File: src/rtl/dcache_ctrl_nway.sv
// N-way set-associative data-cache controller: hit path, victim selection, writeback/fill FSM.
// Optional perf counters (hitCnt/missCnt/wbCnt) are compiled in when DCACHE_PERF_CNT_EN is defined.
module dcache_ctrl_nway #(
  parameter int ADDR_W      = 32,
  parameter int WORD_W      = 32,
  parameter int BLOCK_WORDS = 4,
  parameter int WAYS        = 2,
  parameter int TAG_W       = 20,
  localparam int WAY_W      = (WAYS > 1) ? $clog2(WAYS) : 1,
  localparam int BLK_B      = BLOCK_WORDS * WORD_W,
  localparam int OFF_W      = $clog2(BLK_B / 8),
  localparam int MA_W       = ADDR_W - OFF_W
) (
  input  logic               clock,
  input  logic               reset,
  input  logic               ren,
  input  logic               wen,
  input  logic [ADDR_W-1:0]  addr,
  input  logic [WORD_W/8-1:0] byteSel,
  input  logic [WORD_W-1:0]  din,
  output logic               stall,
  output logic [WORD_W-1:0]  dout,
  input  logic [WAYS-1:0]    wayHit,
  input  logic [WAYS-1:0]    wayValid,
  input  logic [WAYS-1:0]    wayDirty,
  input  logic [TAG_W-1:0]   victimTag,
  input  logic [BLK_B-1:0]   cacheDout,
  output logic [WAY_W-1:0]   cacheWay,
  output logic               cacheRen,
  output logic               cacheWen,
  output logic               cacheFillWen,
  output logic [BLK_B/8-1:0] cacheBytesAccess,
  output logic [BLK_B-1:0]   cacheDin,
  output logic               memRen,
  output logic               memWen,
  output logic [MA_W-1:0]    memAddr,
  output logic [BLK_B-1:0]   memDin,
  input  logic [BLK_B-1:0]   memDout,
  input  logic               memReadReady,
  input  logic               memWriteDone
`ifdef DCACHE_PERF_CNT_EN
  ,
  output logic [31:0]        hitCnt,
  output logic [31:0]        missCnt,
  output logic [31:0]        wbCnt
`endif
);

  localparam int NB     = WORD_W / 8;
  localparam int BYTE_W = $clog2(NB);
  localparam int SET_W  = MA_W - TAG_W;

  typedef enum logic [2:0] {IDLE, WRITEBACK, MEMREAD, FILL, REPLAY} state_t;

  state_t            state, next_state;
  logic [WAY_W-1:0]  rr, vway, vway_d, hit_way, victim;
  logic              req, hit, wen_only, hit_found, inv_found;
  logic [ADDR_W-1:0] word_sel;

  assign req      = ren ^ wen;
  assign wen_only = wen & ~ren;
  assign hit      = |wayHit;
  assign word_sel = (addr >> BYTE_W) & ADDR_W'(BLOCK_WORDS - 1);
  assign memDin   = cacheDout;

  // Hit way is the set wayHit bit; victim prefers the lowest invalid way over rr.
  always_comb begin
    hit_way   = '0;
    hit_found = 1'b0;
    victim    = rr;
    inv_found = 1'b0;
    for (int i = 0; i < WAYS; i++) begin
      if (!hit_found && wayHit[i]) begin
        hit_way   = WAY_W'(i);
        hit_found = 1'b1;
      end
      if (!inv_found && !wayValid[i]) begin
        victim    = WAY_W'(i);
        inv_found = 1'b1;
      end
    end
  end

  always_ff @(posedge clock or negedge reset) begin
    if (!reset) begin
      state <= IDLE;
      vway  <= '0;
      rr    <= '0;
    end else begin
      state <= next_state;
      vway  <= vway_d;
      if (state == FILL)
        rr <= (WAYS == 1) ? '0 : rr + WAY_W'(1);
    end
  end

  // Every combinational output stays zero while reset is held low.
  always_comb begin
    next_state       = state;
    vway_d           = vway;
    stall            = 1'b0;
    dout             = '0;
    cacheWay         = vway;
    cacheRen         = 1'b0;
    cacheWen         = 1'b0;
    cacheFillWen     = 1'b0;
    cacheBytesAccess = '0;
    cacheDin         = '0;
    memRen           = 1'b0;
    memWen           = 1'b0;
    memAddr          = '0;
    if (reset) begin
      for (int w = 0; w < BLOCK_WORDS; w++)
        if (word_sel == ADDR_W'(w)) dout = cacheDout[w*WORD_W +: WORD_W];
      case (state)
        IDLE: begin
          if (req && hit) begin
            cacheWay = hit_way;
            cacheRen = ~wen;
            cacheWen = wen_only;
            if (wen_only) begin
              for (int w = 0; w < BLOCK_WORDS; w++) begin
                if (word_sel == ADDR_W'(w)) begin
                  cacheBytesAccess[w*NB +: NB]  = byteSel;
                  cacheDin[w*WORD_W +: WORD_W] = din;
                end
              end
            end
          end else if (req) begin
            stall      = 1'b1;
            vway_d     = victim;
            cacheWay   = victim;
            next_state = (wayValid[victim] && wayDirty[victim]) ? WRITEBACK : MEMREAD;
          end
        end
        WRITEBACK: begin
          stall   = 1'b1;
          memWen  = 1'b1;
          memAddr = {victimTag, addr[OFF_W +: SET_W]};
          if (memWriteDone) next_state = MEMREAD;
        end
        MEMREAD: begin
          stall   = 1'b1;
          memRen  = 1'b1;
          memAddr = addr[ADDR_W-1:OFF_W];
          if (memReadReady) next_state = FILL;
        end
        FILL: begin
          stall            = 1'b1;
          cacheFillWen     = 1'b1;
          cacheBytesAccess = '1;
          cacheDin         = memDout;
          // A write miss merges its bytes into the fill so the replay sees the final data.
          for (int w = 0; w < BLOCK_WORDS; w++)
            for (int b = 0; b < NB; b++)
              if (wen_only && word_sel == ADDR_W'(w) && byteSel[b])
                cacheDin[w*WORD_W + b*8 +: 8] = din[b*8 +: 8];
          next_state = REPLAY;
        end
        REPLAY: begin
          stall      = 1'b1;
          next_state = IDLE;
        end
        default: next_state = IDLE;
      endcase
    end
  end

`ifdef DCACHE_PERF_CNT_EN
  logic after_replay;

  // The IDLE cycle right after REPLAY completes a miss, so it is not counted as a hit.
  always_ff @(posedge clock or negedge reset) begin
    if (!reset) begin
      hitCnt       <= '0;
      missCnt      <= '0;
      wbCnt        <= '0;
      after_replay <= 1'b0;
    end else begin
      after_replay <= (state == REPLAY);
      if (state == IDLE && req && hit && !after_replay && hitCnt != '1)
        hitCnt <= hitCnt + 32'd1;
      if (state == IDLE && req && !hit && missCnt != '1)
        missCnt <= missCnt + 32'd1;
      if (state == WRITEBACK && memWriteDone && wbCnt != '1)
        wbCnt <= wbCnt + 32'd1;
    end
  end
`endif

endmodule

File: config.mk
export PLATFORM = ihp-sg13g2
export DESIGN_NAME = dcache_ctrl_nway
export DESIGN_NICKNAME = d
export VERILOG_FILES = /design/src/rtl/dcache_ctrl_nway.sv
export SDC_FILE = /design/constraint.sdc
export NUM_CORES = 1
export LEC_CHECK = 0
export ABC_AREA = 0
export BUFFER_PORTS_ARGS = -buffer_cell sg13g2_buf_2
export CAP_MARGIN = 30
export CORE_AREA = 35 35 204 207
export CTS_CLUSTER_SIZE = 8
export DETAILED_ROUTE_END_ITERATION = 12
export DIE_AREA = 0 0 239 242
export PLACE_DENSITY = 0.68
export SYNTH_ARGS = -nofsm -noshare
export SYNTH_HDL_FRONTEND = slang
export SYNTH_SLANG_ARGS = --single-unit
File: constraint.sdc
create_clock -name clock -period 3.2 [get_ports clock]
set_input_delay 0.64 -clock clock [delete_from_list [all_inputs] [get_ports clock]]
set_output_delay 0.64 -clock clock [all_outputs]
set_load 0.05 [all_outputs]
==> metrics.cfg, run 1 <==
[hold_path]
whs_path_depth = 1
min_to = rr
hold_start = rr
hold_class = flip-flop to flip-flop

[global_routing]
grt_first_pass_wirelength_mm = 80.3
antenna_found_initial = 0
grt_remaining_overflow = 0
grt_max_degree = 9
grt_pass1_vias = 7839
grtUsageTotal_pct = 13.6

[setup_path]
cp-start-kind = input port
cp_common_cell = buf_1
worst-r2r-cell-count = 5
critPathRequiredTime_ns = 2.56
reg2reg_to = vway
crit_path_max_fanout = 8
cp-end-kind = output port
cpMaxStageDelayCell = buf_1
crit_type = input port to output port
cp_top_family = buffers and inverters
cp_num_buf_inv = 6
path_cells = buf_2, buf_1, buf_1, buf_1, buf_1, nand2_1, o21ai_1, buf_2
max_stage_delay_ns = 0.22
r2r_slack_ns = 2.01
r2r_start = state[1]
worst-path-stages = 8
cp_data_arrival_time_ns = 2.03

[clock_tree]
h-tree-depth = 1
clkTransAtPathRegs_ns = 0.02
insertion_delay_ns = 0.12
post-cts-setup-buffer-count = 0
cts-root-buf = buf_8
clk_path_buf_depth = 2
cts_buffers = 3
cts_tree = built
ctsHoldBuffers = 0
post_cts_resized = 0
cts.sinks = 5

[yosys]
synth_cells = 745
synthesis.nets = 1101
synth_seq_area_share_pct = 3.16
syn_area_per_cell_um2 = 10.4
netlist_area_um2 = 7740
synth_cell_types = 31
ys_ff_latch = 5
yosys_warnings = 1

[pwr]
leakage_uw = 1.02
power.density_nw_per_um2 = 176
irDropWorstVdd_mv = 5.19

[layout]
utilization_pct = 46.5
final_common_cell = buf_2
area_growth_pct = 68.8
drive_above_1_share_pct = 54.5
antenna_cells = 0
final_cell_mix = buf_2 (693), o21ai_1 (150), nand3_1 (122)
fin_cells = 1325
nNetsFinal = 1682

[sta]
post-route-period-util_pct = 83.4
max_freq_mhz = 375
finalSetupViolCount = 0
drv_fanout = 0
finalMaxSlewViolations = 0
setup_ws_ns = 0.532
worstMarginPinSlew_ns = 0.449
fin_setup_tns_ns = 0
fin_worst_skew_ns = 0.00124
grt_setup_unrepaired = false
hold_viol = 0
period_needed_ns = 2.67
slew_headroom_pct = 82.1

[floorplan]
die_x_um = 239
core_area_um2 = 28100
io_pins = 695
rows = 44
initial_core_util_pct = 27.5
tap_cells = 0
die_h_um = 242
die_area_um2 = 57800

[route]
postRouteAntennaNets = 0
drt-initial-drc-count = 600
vias_per_cell = 5.84
drc = 0
drt-pass1-iter-count = 4
drt-total-wl_mm = 63.6
wl_per_cell_um = 48.0
dr_total_vias = 7735

[placed_design]
portBuffers = 692
dp_hpwl_mm = 58.9
dp_cells = 1321
dpl_worst_slack_ns = 0.549
gp_congestion = 0.726

[status]
outcome = complete, no violations

[job]
maxCapViolCount = 0

Yosys cell counts:
library cell | instances | area [um2]
buf_1 | 153 | 1110
o21ai_1 | 150 | 1360
nand3_1 | 122 | 1110
inv_1 | 52 | 283
and2_1 | 47 | 426
nand2_1 | 36 | 261
mux4_1 | 32 | 1220
buf_2 | 28 | 254
nand4_1 | 24 | 261
a22oi_1 | 23 | 250
nand2_2 | 14 | 152
buf_4 | 9 | 131
a21o_1 | 6 | 76.2
buf_8 | 5 | 118
dfrbpq_1 | 5 | 245
nor2_1 | 5 | 36.3
mux2_1 | 4 | 72.6
nand2b_1 | 4 | 36.3
and3_1 | 3 | 38.1
nor4_2 | 3 | 65.3
xnor2_1 | 3 | 43.5
a21oi_1 | 2 | 18.1
nand2b_2 | 2 | 29.0
nor2b_1 | 2 | 18.1
nor2b_2 | 2 | 25.4
nor3_1 | 2 | 18.1
nor3_2 | 2 | 32.7
or2_1 | 2 | 18.1
inv_2 | 1 | 7.26
nor2_2 | 1 | 10.9
xor2_1 | 1 | 14.5
routing by layer:
layer / global-route usage [%] / routed length [um]
Metal2: 30.4 / 30700
Metal5: 0.160 / 211
Metal4: 0.947 / 2310
Metal3: 23.4 / 30500
where the power goes:
group / total, uW / switching (uW) / internal [uW]
Clock: 94.2 / 23.7 / 69.6
Sequential: 145 / 21.3 / 124
Combinational: 2060 / 1460 / 597
Total: 2290 / 1500 / 791
sequential cells by signal, summed over array words and instances, names as in the netlist:
name / flops
state: 3
rr: 1
vway: 1
worst max path at each step:
| stage | to | slack [ns] | from |
|---|---|---|---|
| after floorplan | cacheDin[88] | 0.98 | wen |
| after global placement | cacheDin[7] | 0.54 | reset |
| after detailed placement | cacheDin[71] | 0.55 | reset |
| after CTS | cacheDin[71] | 0.54 | reset |
| after global routing | cacheDin[7] | 0.39 | reset |
| final | cacheDin[71] | 0.53 | reset |
cells by family (layout without fill, tap and decap cells):
kind of cell | Yosys count | count (layout) | synth area share (%)
DFF | 5 | 5 | 3.16
buffers and inverters | 248 | 828 | 24.6
muxes | 36 | 36 | 16.7
xor gates and xnor gates | 4 | 4 | 0.750
AOI/OAI and AO/OA | 181 | 181 | 22.0
and+or+nand+nor | 271 | 271 | 32.8
final cells by class:
type / instances / area (um2)
clock inverters: 1 / 5.44
flip-flops and latches: 5 / 245
repair buffers: 771 / 6860
fillers: 1865 / 15000
inverters: 53 / 290
clock buffers: 3 / 70.8
multi-input cells: 492 / 5590
stage by stage:
step | total power (uW) | hold slack [ns] | cell area (um2)
2_1_floorplan | 1520 | 0.276 | 7740
3_3_place_gp | 2180 | 0.302 | 13000
3_5_place_dp | 2190 | 0.301 | 13000
4_1_cts | 2280 | 0.306 | 13100
5_1_grt | 2390 | 0.321 | 13100
6_report | 2290 | 0.307 | 13100
No activity file was read; power rests on OpenSTA's default activity.
==> run 2, diff against run 1 <==
--- a/config.mk
+++ b/config.mk
@@ -12,7 +12,7 @@
 export CTS_CLUSTER_SIZE = 8
 export DETAILED_ROUTE_END_ITERATION = 12
 export DIE_AREA = 0 0 239 242
-export PLACE_DENSITY = 0.68
+export PLACE_DENSITY = 0.71
 export SYNTH_ARGS = -nofsm -noshare
 export SYNTH_HDL_FRONTEND = slang
 export SYNTH_SLANG_ARGS = --single-unit
==> constraint.sdc (replaced) <==
create_clock -name clock -period 2.2 [get_ports clock]
set_input_delay 0.44 -clock clock [delete_from_list [all_inputs] [get_ports clock]]
set_output_delay 0.44 -clock clock [all_outputs]
set_load 0.05 [all_outputs]
==> run 2 against run 1 <==
Effect of this change: critical path depth fell by 2; total power up 48%; via count rose by 0.93%; die area unchanged; global-route usage is 0.12 points higher; wire length is 0.44% higher; largest cell class unchanged; first-iteration DRC count fell by 5.3%; largest power group unchanged; highest routed layer unchanged.
==> metrics.cfg, run 2 (synthesis gave the netlist of run 1 again) <==
[floorplan]
die_h_um = 242  ; unchanged
die_area_um2 = 57800  ; unchanged
core_area_um2 = 28100  ; unchanged
io_pins = 695  ; unchanged
rows = 44  ; unchanged
die_x_um = 239  ; unchanged
tap_cells = 0  ; unchanged
initial_core_util_pct = 27.5  ; unchanged

[clock_tree]
cts.sinks = 5  ; unchanged
cts_tree = built
h-tree-depth = 1  ; unchanged
ctsHoldBuffers = 0  ; unchanged
insertion_delay_ns = 0.12  ; about the same
cts-root-buf = buf_8
cts_buffers = 3  ; unchanged
clk_path_buf_depth = 2  ; unchanged
clkTransAtPathRegs_ns = 0.02  ; about the same

[setup_path]
cp-end-kind = output port
r2r_start = state[2]
cpMaxStageDelayCell = buf_1
cp_num_buf_inv = 4  ; -2
worst-r2r-cell-count = 5  ; unchanged
crit_type = input port to output port
cp_top_family = buffers and inverters
path_cells = buf_2, buf_1, buf_1, mux4_1, and2_1, buf_2
critPathRequiredTime_ns = 1.76  ; -0.80 ns
max_stage_delay_ns = 0.32  ; +0.10 ns
r2r_slack_ns = 0.91  ; -1.10 ns
cp-start-kind = input port
reg2reg_to = state[0]
crit_path_max_fanout = 8  ; unchanged
cp_data_arrival_time_ns = 1.66  ; -0.37 ns

[layout]
drive_above_1_share_pct = 55.3  ; +0.78 points
largest_register_ffs = 3  ; unchanged
nNetsFinal = 1703  ; +1.2%
final_cell_mix = buf_2 (710), o21ai_1 (150), nand3_1 (122)
final_common_cell = buf_2
utilization_pct = 47.4  ; +0.90 points
max_flop_register = state
reg_top3 = state (3), rr (1), vway (1)
antenna_cells = 0  ; unchanged
area_growth_pct = 72.0

[route]
wl_per_cell_um = 47.5  ; -1.1%
dr_wl_metal3_mm = 30.2  ; -0.98%
metal2_length_mm = 30.7  ; about the same
dr_total_vias = 7807  ; +0.93%
postRouteAntennaNets = 0  ; unchanged
drt-pass1-iter-count = 5  ; +1
vias_per_cell = 5.80  ; -0.64%
drt-initial-drc-count = 568  ; -5.3%
drc = 0  ; unchanged
drt-total-wl_mm = 63.9  ; +0.44%
wl_metal4_mm = 2.65  ; +15%

[sta]
max_freq_mhz = 476
grt_setup_unrepaired = false
finalSetupViolCount = 0  ; unchanged
post-route-period-util_pct = 95.5
worstMarginPinSlew_ns = 0.440  ; -0.00920 ns
slew_headroom_pct = 82.5  ; +0.37 points
period_needed_ns = 2.10
fin_setup_tns_ns = 0  ; unchanged
hold_viol = 0  ; unchanged
finalMaxSlewViolations = 0  ; unchanged
fin_worst_skew_ns = 0.000464  ; -0.000777 ns
drv_fanout = 0  ; unchanged

[placed_design]
gp_congestion = 0.744  ; +2.5%
dp_hpwl_mm = 59.4  ; +0.88%
portBuffers = 692  ; unchanged

[hold_path]
whs_path_depth = 1  ; unchanged
min_to = rr
hold_start = rr
hold_class = flip-flop to flip-flop

[global_routing]
grt_first_pass_wirelength_mm = 81.7  ; +1.7%
antenna_found_initial = 0  ; unchanged
grt_remaining_overflow = 0  ; unchanged
grt_max_degree = 9  ; unchanged
grt_pass1_vias = 8018  ; +2.3%
grtUsageTotal_pct = 13.7  ; +0.12 points

[pwr]
power.density_nw_per_um2 = 256  ; +45%
leakage_uw = 1.01  ; -0.28%
irDropWorstVdd_mv = 3.97  ; -23%

[status]
outcome = complete, no violations

[job]
maxCapViolCount = 0  ; unchanged

run 2: cell count changes in the layout (fill, tap and decap cells not counted), sizes merged:
| cell | delta |
|---|---|
| buf | +21 |
run 2: timing repair:
item,4_1_cts,5_1_grt
setup buffers,0,1
setup endpoints to repair,0,25
gates resized for setup,0,5
run 2: layout make-up:
cell class                      count  area, um2
Sequential cell                     5        245
Inverter                           53        290
Timing Repair Buffer              792       7110
Clock inverter                      1       5.44
Fill cell                        1833      14800
Multi-Input combinational cell    492       5600
Clock buffer                        3       70.8
run 2: routing by layer:
| layer | share of wire, % | GRT usage [%] | vias to the layer above |
|---|---|---|---|
| Metal1 | - | - | 3722 |
| Metal2 | 48 | 30.6 | 3792 |
| Metal3 | 47 | 23.4 | 273 |
| Metal4 | 4.1 | 1.12 | 20 |
| Metal5 | 0.66 | 0.321 | - |
run 2: through the flow:
stage	power [uW]	hold WS (ns)	setup WS, ns	std cells	area, um2
floorplan	2210	0.276	0.375	745	7740
global route	3560	0.313	0.00785	1346	13300
CTS	3390	0.303	0.0763	1345	13300
global placement	3230	0.297	0.108	1341	13200
finish	3400	0.301	0.0989	1346	13300
detailed placement	3250	0.299	0.0851	1341	13200
run 2: worst max-delay path by stage:
stage / to / depth (start not counted) / from
after floorplan: cacheDin[88] / 6 / wen
after global placement: dout[15] / 6 / addr[3]
after detailed placement: dout[15] / 6 / addr[3]
after CTS: cacheDin[8] / 9 / wen
after global routing: cacheDin[7] / 9 / reset
final: dout[15] / 6 / addr[3]
run 2: report_power, final:
part	switching, uW	internal (uW)
clock	31.3	101
combinational	2130	925
sequential	34.1	181
==> run 3, diff against run 2 <==
--- a/config.mk
+++ b/config.mk
@@ -12,6 +12,7 @@
 export CTS_CLUSTER_SIZE = 8
 export DETAILED_ROUTE_END_ITERATION = 12
 export DIE_AREA = 0 0 239 242
+export GPL_ROUTABILITY_DRIVEN = 0
 export PLACE_DENSITY = 0.71
 export SYNTH_ARGS = -nofsm -noshare
 export SYNTH_HDL_FRONTEND = slang
==> constraint.sdc (replaced) <==
create_clock -name clock -period 2.2 [get_ports clock]
set_input_delay 0.11 -clock clock [delete_from_list [all_inputs] [get_ports clock]]
set_output_delay 0.11 -clock clock [all_outputs]
set_load 0.05 [all_outputs]
==> run 3 against run 2 <==
Effect of this change: maximum frequency rose by 20%; core utilization is 0.87 points lower; critical path depth is 2 higher; sequential share of layout area hardly changed; die area unchanged; worst setup slack better by 0.36 ns; via count grew 0.18%; first-iteration DRC count rose by 24%; wire length decreased by 0.20%; sequential power is 5% lower; final area fell by 1.8%; highest routed layer unchanged.
==> metrics.cfg, run 3 (synthesis gave the netlist of run 1 again) <==
[global_routing]
grt_pass1_vias = 7911  ; -1.3%
grt_first_pass_wirelength_mm = 81.6  ; about the same
grtUsageTotal_pct = 13.7  ; +0.026 points
grt_max_degree = 9  ; unchanged
antenna_found_initial = 0  ; unchanged
grt_remaining_overflow = 0  ; unchanged

[sta]
fin_worst_skew_ns = 0.000119  ; -0.000346 ns
post-route-period-util_pct = 79.3  ; -16 points
fin_setup_tns_ns = 0  ; unchanged
drv_fanout = 0  ; unchanged
finalMaxSlewViolations = 0  ; unchanged
finalSetupViolCount = 0  ; unchanged
worstMarginPinSlew_ns = 0.416  ; -0.0237 ns
grt_setup_unrepaired = false
period_needed_ns = 1.74  ; -0.357 ns
hold_viol = 0  ; unchanged
setup_ws_ns = 0.456  ; +0.357 ns
slew_headroom_pct = 83.4  ; +0.94 points
max_freq_mhz = 573  ; +20%

[clock_tree]
insertion_delay_ns = 0.12  ; about the same
cts_buffers = 3  ; unchanged
cts-root-buf = buf_8
clkTransAtPathRegs_ns = 0.02  ; about the same
post_cts_resized = 0  ; unchanged
ctsHoldBuffers = 0  ; unchanged
cts_tree = built
h-tree-depth = 1  ; unchanged
post-cts-setup-buffer-count = 0  ; unchanged
clk_path_buf_depth = 2  ; unchanged
cts.sinks = 5  ; unchanged

[layout]
largest_register_ffs = 3  ; unchanged
reg_top3 = state (3), rr (1), vway (1)
nNetsFinal = 1683  ; -1.2%
final_cell_mix = buf_2 (697), o21ai_1 (150), nand3_1 (122)
fin_cells = 1326  ; -1.5%
utilization_pct = 46.5  ; -0.87 points
antenna_cells = 0  ; unchanged
area_growth_pct = 68.9
max_flop_register = state
n_fill_cell = 1850  ; +0.93%
final_common_cell = buf_2
drive_above_1_share_pct = 54.7  ; -0.60 points

[route]
drc = 0  ; unchanged
drt-initial-drc-count = 702  ; +24%
vias_per_cell = 5.90  ; +1.7%
wl_metal4_mm = 2.42  ; -8.8%
wl_per_cell_um = 48.1  ; +1.3%
drt-total-wl_mm = 63.8  ; -0.20%
drt-pass1-iter-count = 4  ; -1
postRouteAntennaNets = 0  ; unchanged
dr_total_vias = 7821  ; +0.18%
dr_wl_metal3_mm = 30.3  ; +0.50%
metal2_length_mm = 30.8  ; +0.39%

[floorplan]
die_area_um2 = 57800  ; unchanged
tap_cells = 0  ; unchanged
initial_core_util_pct = 27.5  ; unchanged
io_pins = 695  ; unchanged
core_area_um2 = 28100  ; unchanged
die_h_um = 242  ; unchanged
rows = 44  ; unchanged
die_x_um = 239  ; unchanged

[setup_path]
cp-start-kind = flip-flop
crit_type = flip-flop to output port
cp_data_arrival_time_ns = 1.63  ; -0.03 ns
critPathRequiredTime_ns = 2.09  ; +0.33 ns
cp-end-kind = output port
crit_path_max_fanout = 8  ; unchanged

[pwr]
power.density_nw_per_um2 = 255  ; -0.13%
leakage_uw = 1.02  ; +1.0%
irDropWorstVdd_mv = 4.40  ; +11%
total_power_uw = 3340  ; -2.0%

[status]
outcome = complete, no violations

[placed_design]
portBuffers = 692  ; unchanged
dp_hpwl_mm = 59.1  ; -0.51%
dp_cells = 1322  ; -1.4%
dpl_worst_slack_ns = 0.565  ; +0.479 ns

[job]
maxCapViolCount = 0  ; unchanged

[hold_path]
hold_class = input port to flip-flop

==> run 3: cell types whose count changed in the layout (fill, tap and decap cells not counted), sizes merged <==
| cell | change |
|---|---|
| buf | -20 |
==> run 3: report_power, final <==
| part | internal (uW) | switching [uW] | total (uW) |
|---|---|---|---|
| Clock | 101 | 30.8 | 133 |
| Combinational | 871 | 2130 | 3000 |
| Sequential | 181 | 24.2 | 205 |
==> run 3: final cells by class <==
type / instances / area [um2] / area share, %
Clock buffer: 3 / 70.8 / 0.541
Multi-Input combinational cell: 492 / 5590 / 42.8
Sequential cell: 5 / 245 / 1.87
Timing Repair Buffer: 772 / 6870 / 52.5
Inverter: 53 / 290 / 2.22
Clock inverter: 1 / 5.44 / 0.0416
==> run 3: critical path: stages, from the launching register on <==
cell	delay [ns]
dfrbpq_1	0.22
buf_1	0.17
buf_1	0.17
nand3_1	0.10
o21ai_1	0.15
buf_1	0.26
nand4_1	0.18
o21ai_1	0.08
buf_2	0.18
==> run 3: path summary, 6_finish.rpt <==
kind | startpoint | to | slack (ns) | cells past startpoint
setup / recovery | state[0] | cacheDin[109] | 0.46 | 8
hold / removal | memReadReady | state[0] | 0.20 | 3
setup reg to reg | state[2] | vway | 1.18 | 4
hold reg to reg | rr | rr | 0.31 | 1
max in group asynchronous | reset | state[1] | 1.36 | 4
min in group asynchronous | reset | state[0] | 0.23 | 1
==> run 3: per-stage QoR <==
stage | instance area, um2 | hold WS, ns
after global routing | 13100 | 0.207
after global placement | 13000 | 0.299
after CTS | 13100 | 0.203
final | 13100 | 0.202
after floorplan | 7740 | 0.207
after detailed placement | 13000 | 0.305
==> run 3: routing by layer <==
| layer | GRT usage [%] | share of wire, % |
|---|---|---|
| Metal5 | 0.178 | 0.41 |
| Metal4 | 0.962 | 3.8 |
| Metal3 | 23.5 | 48 |
| Metal2 | 30.9 | 48 |
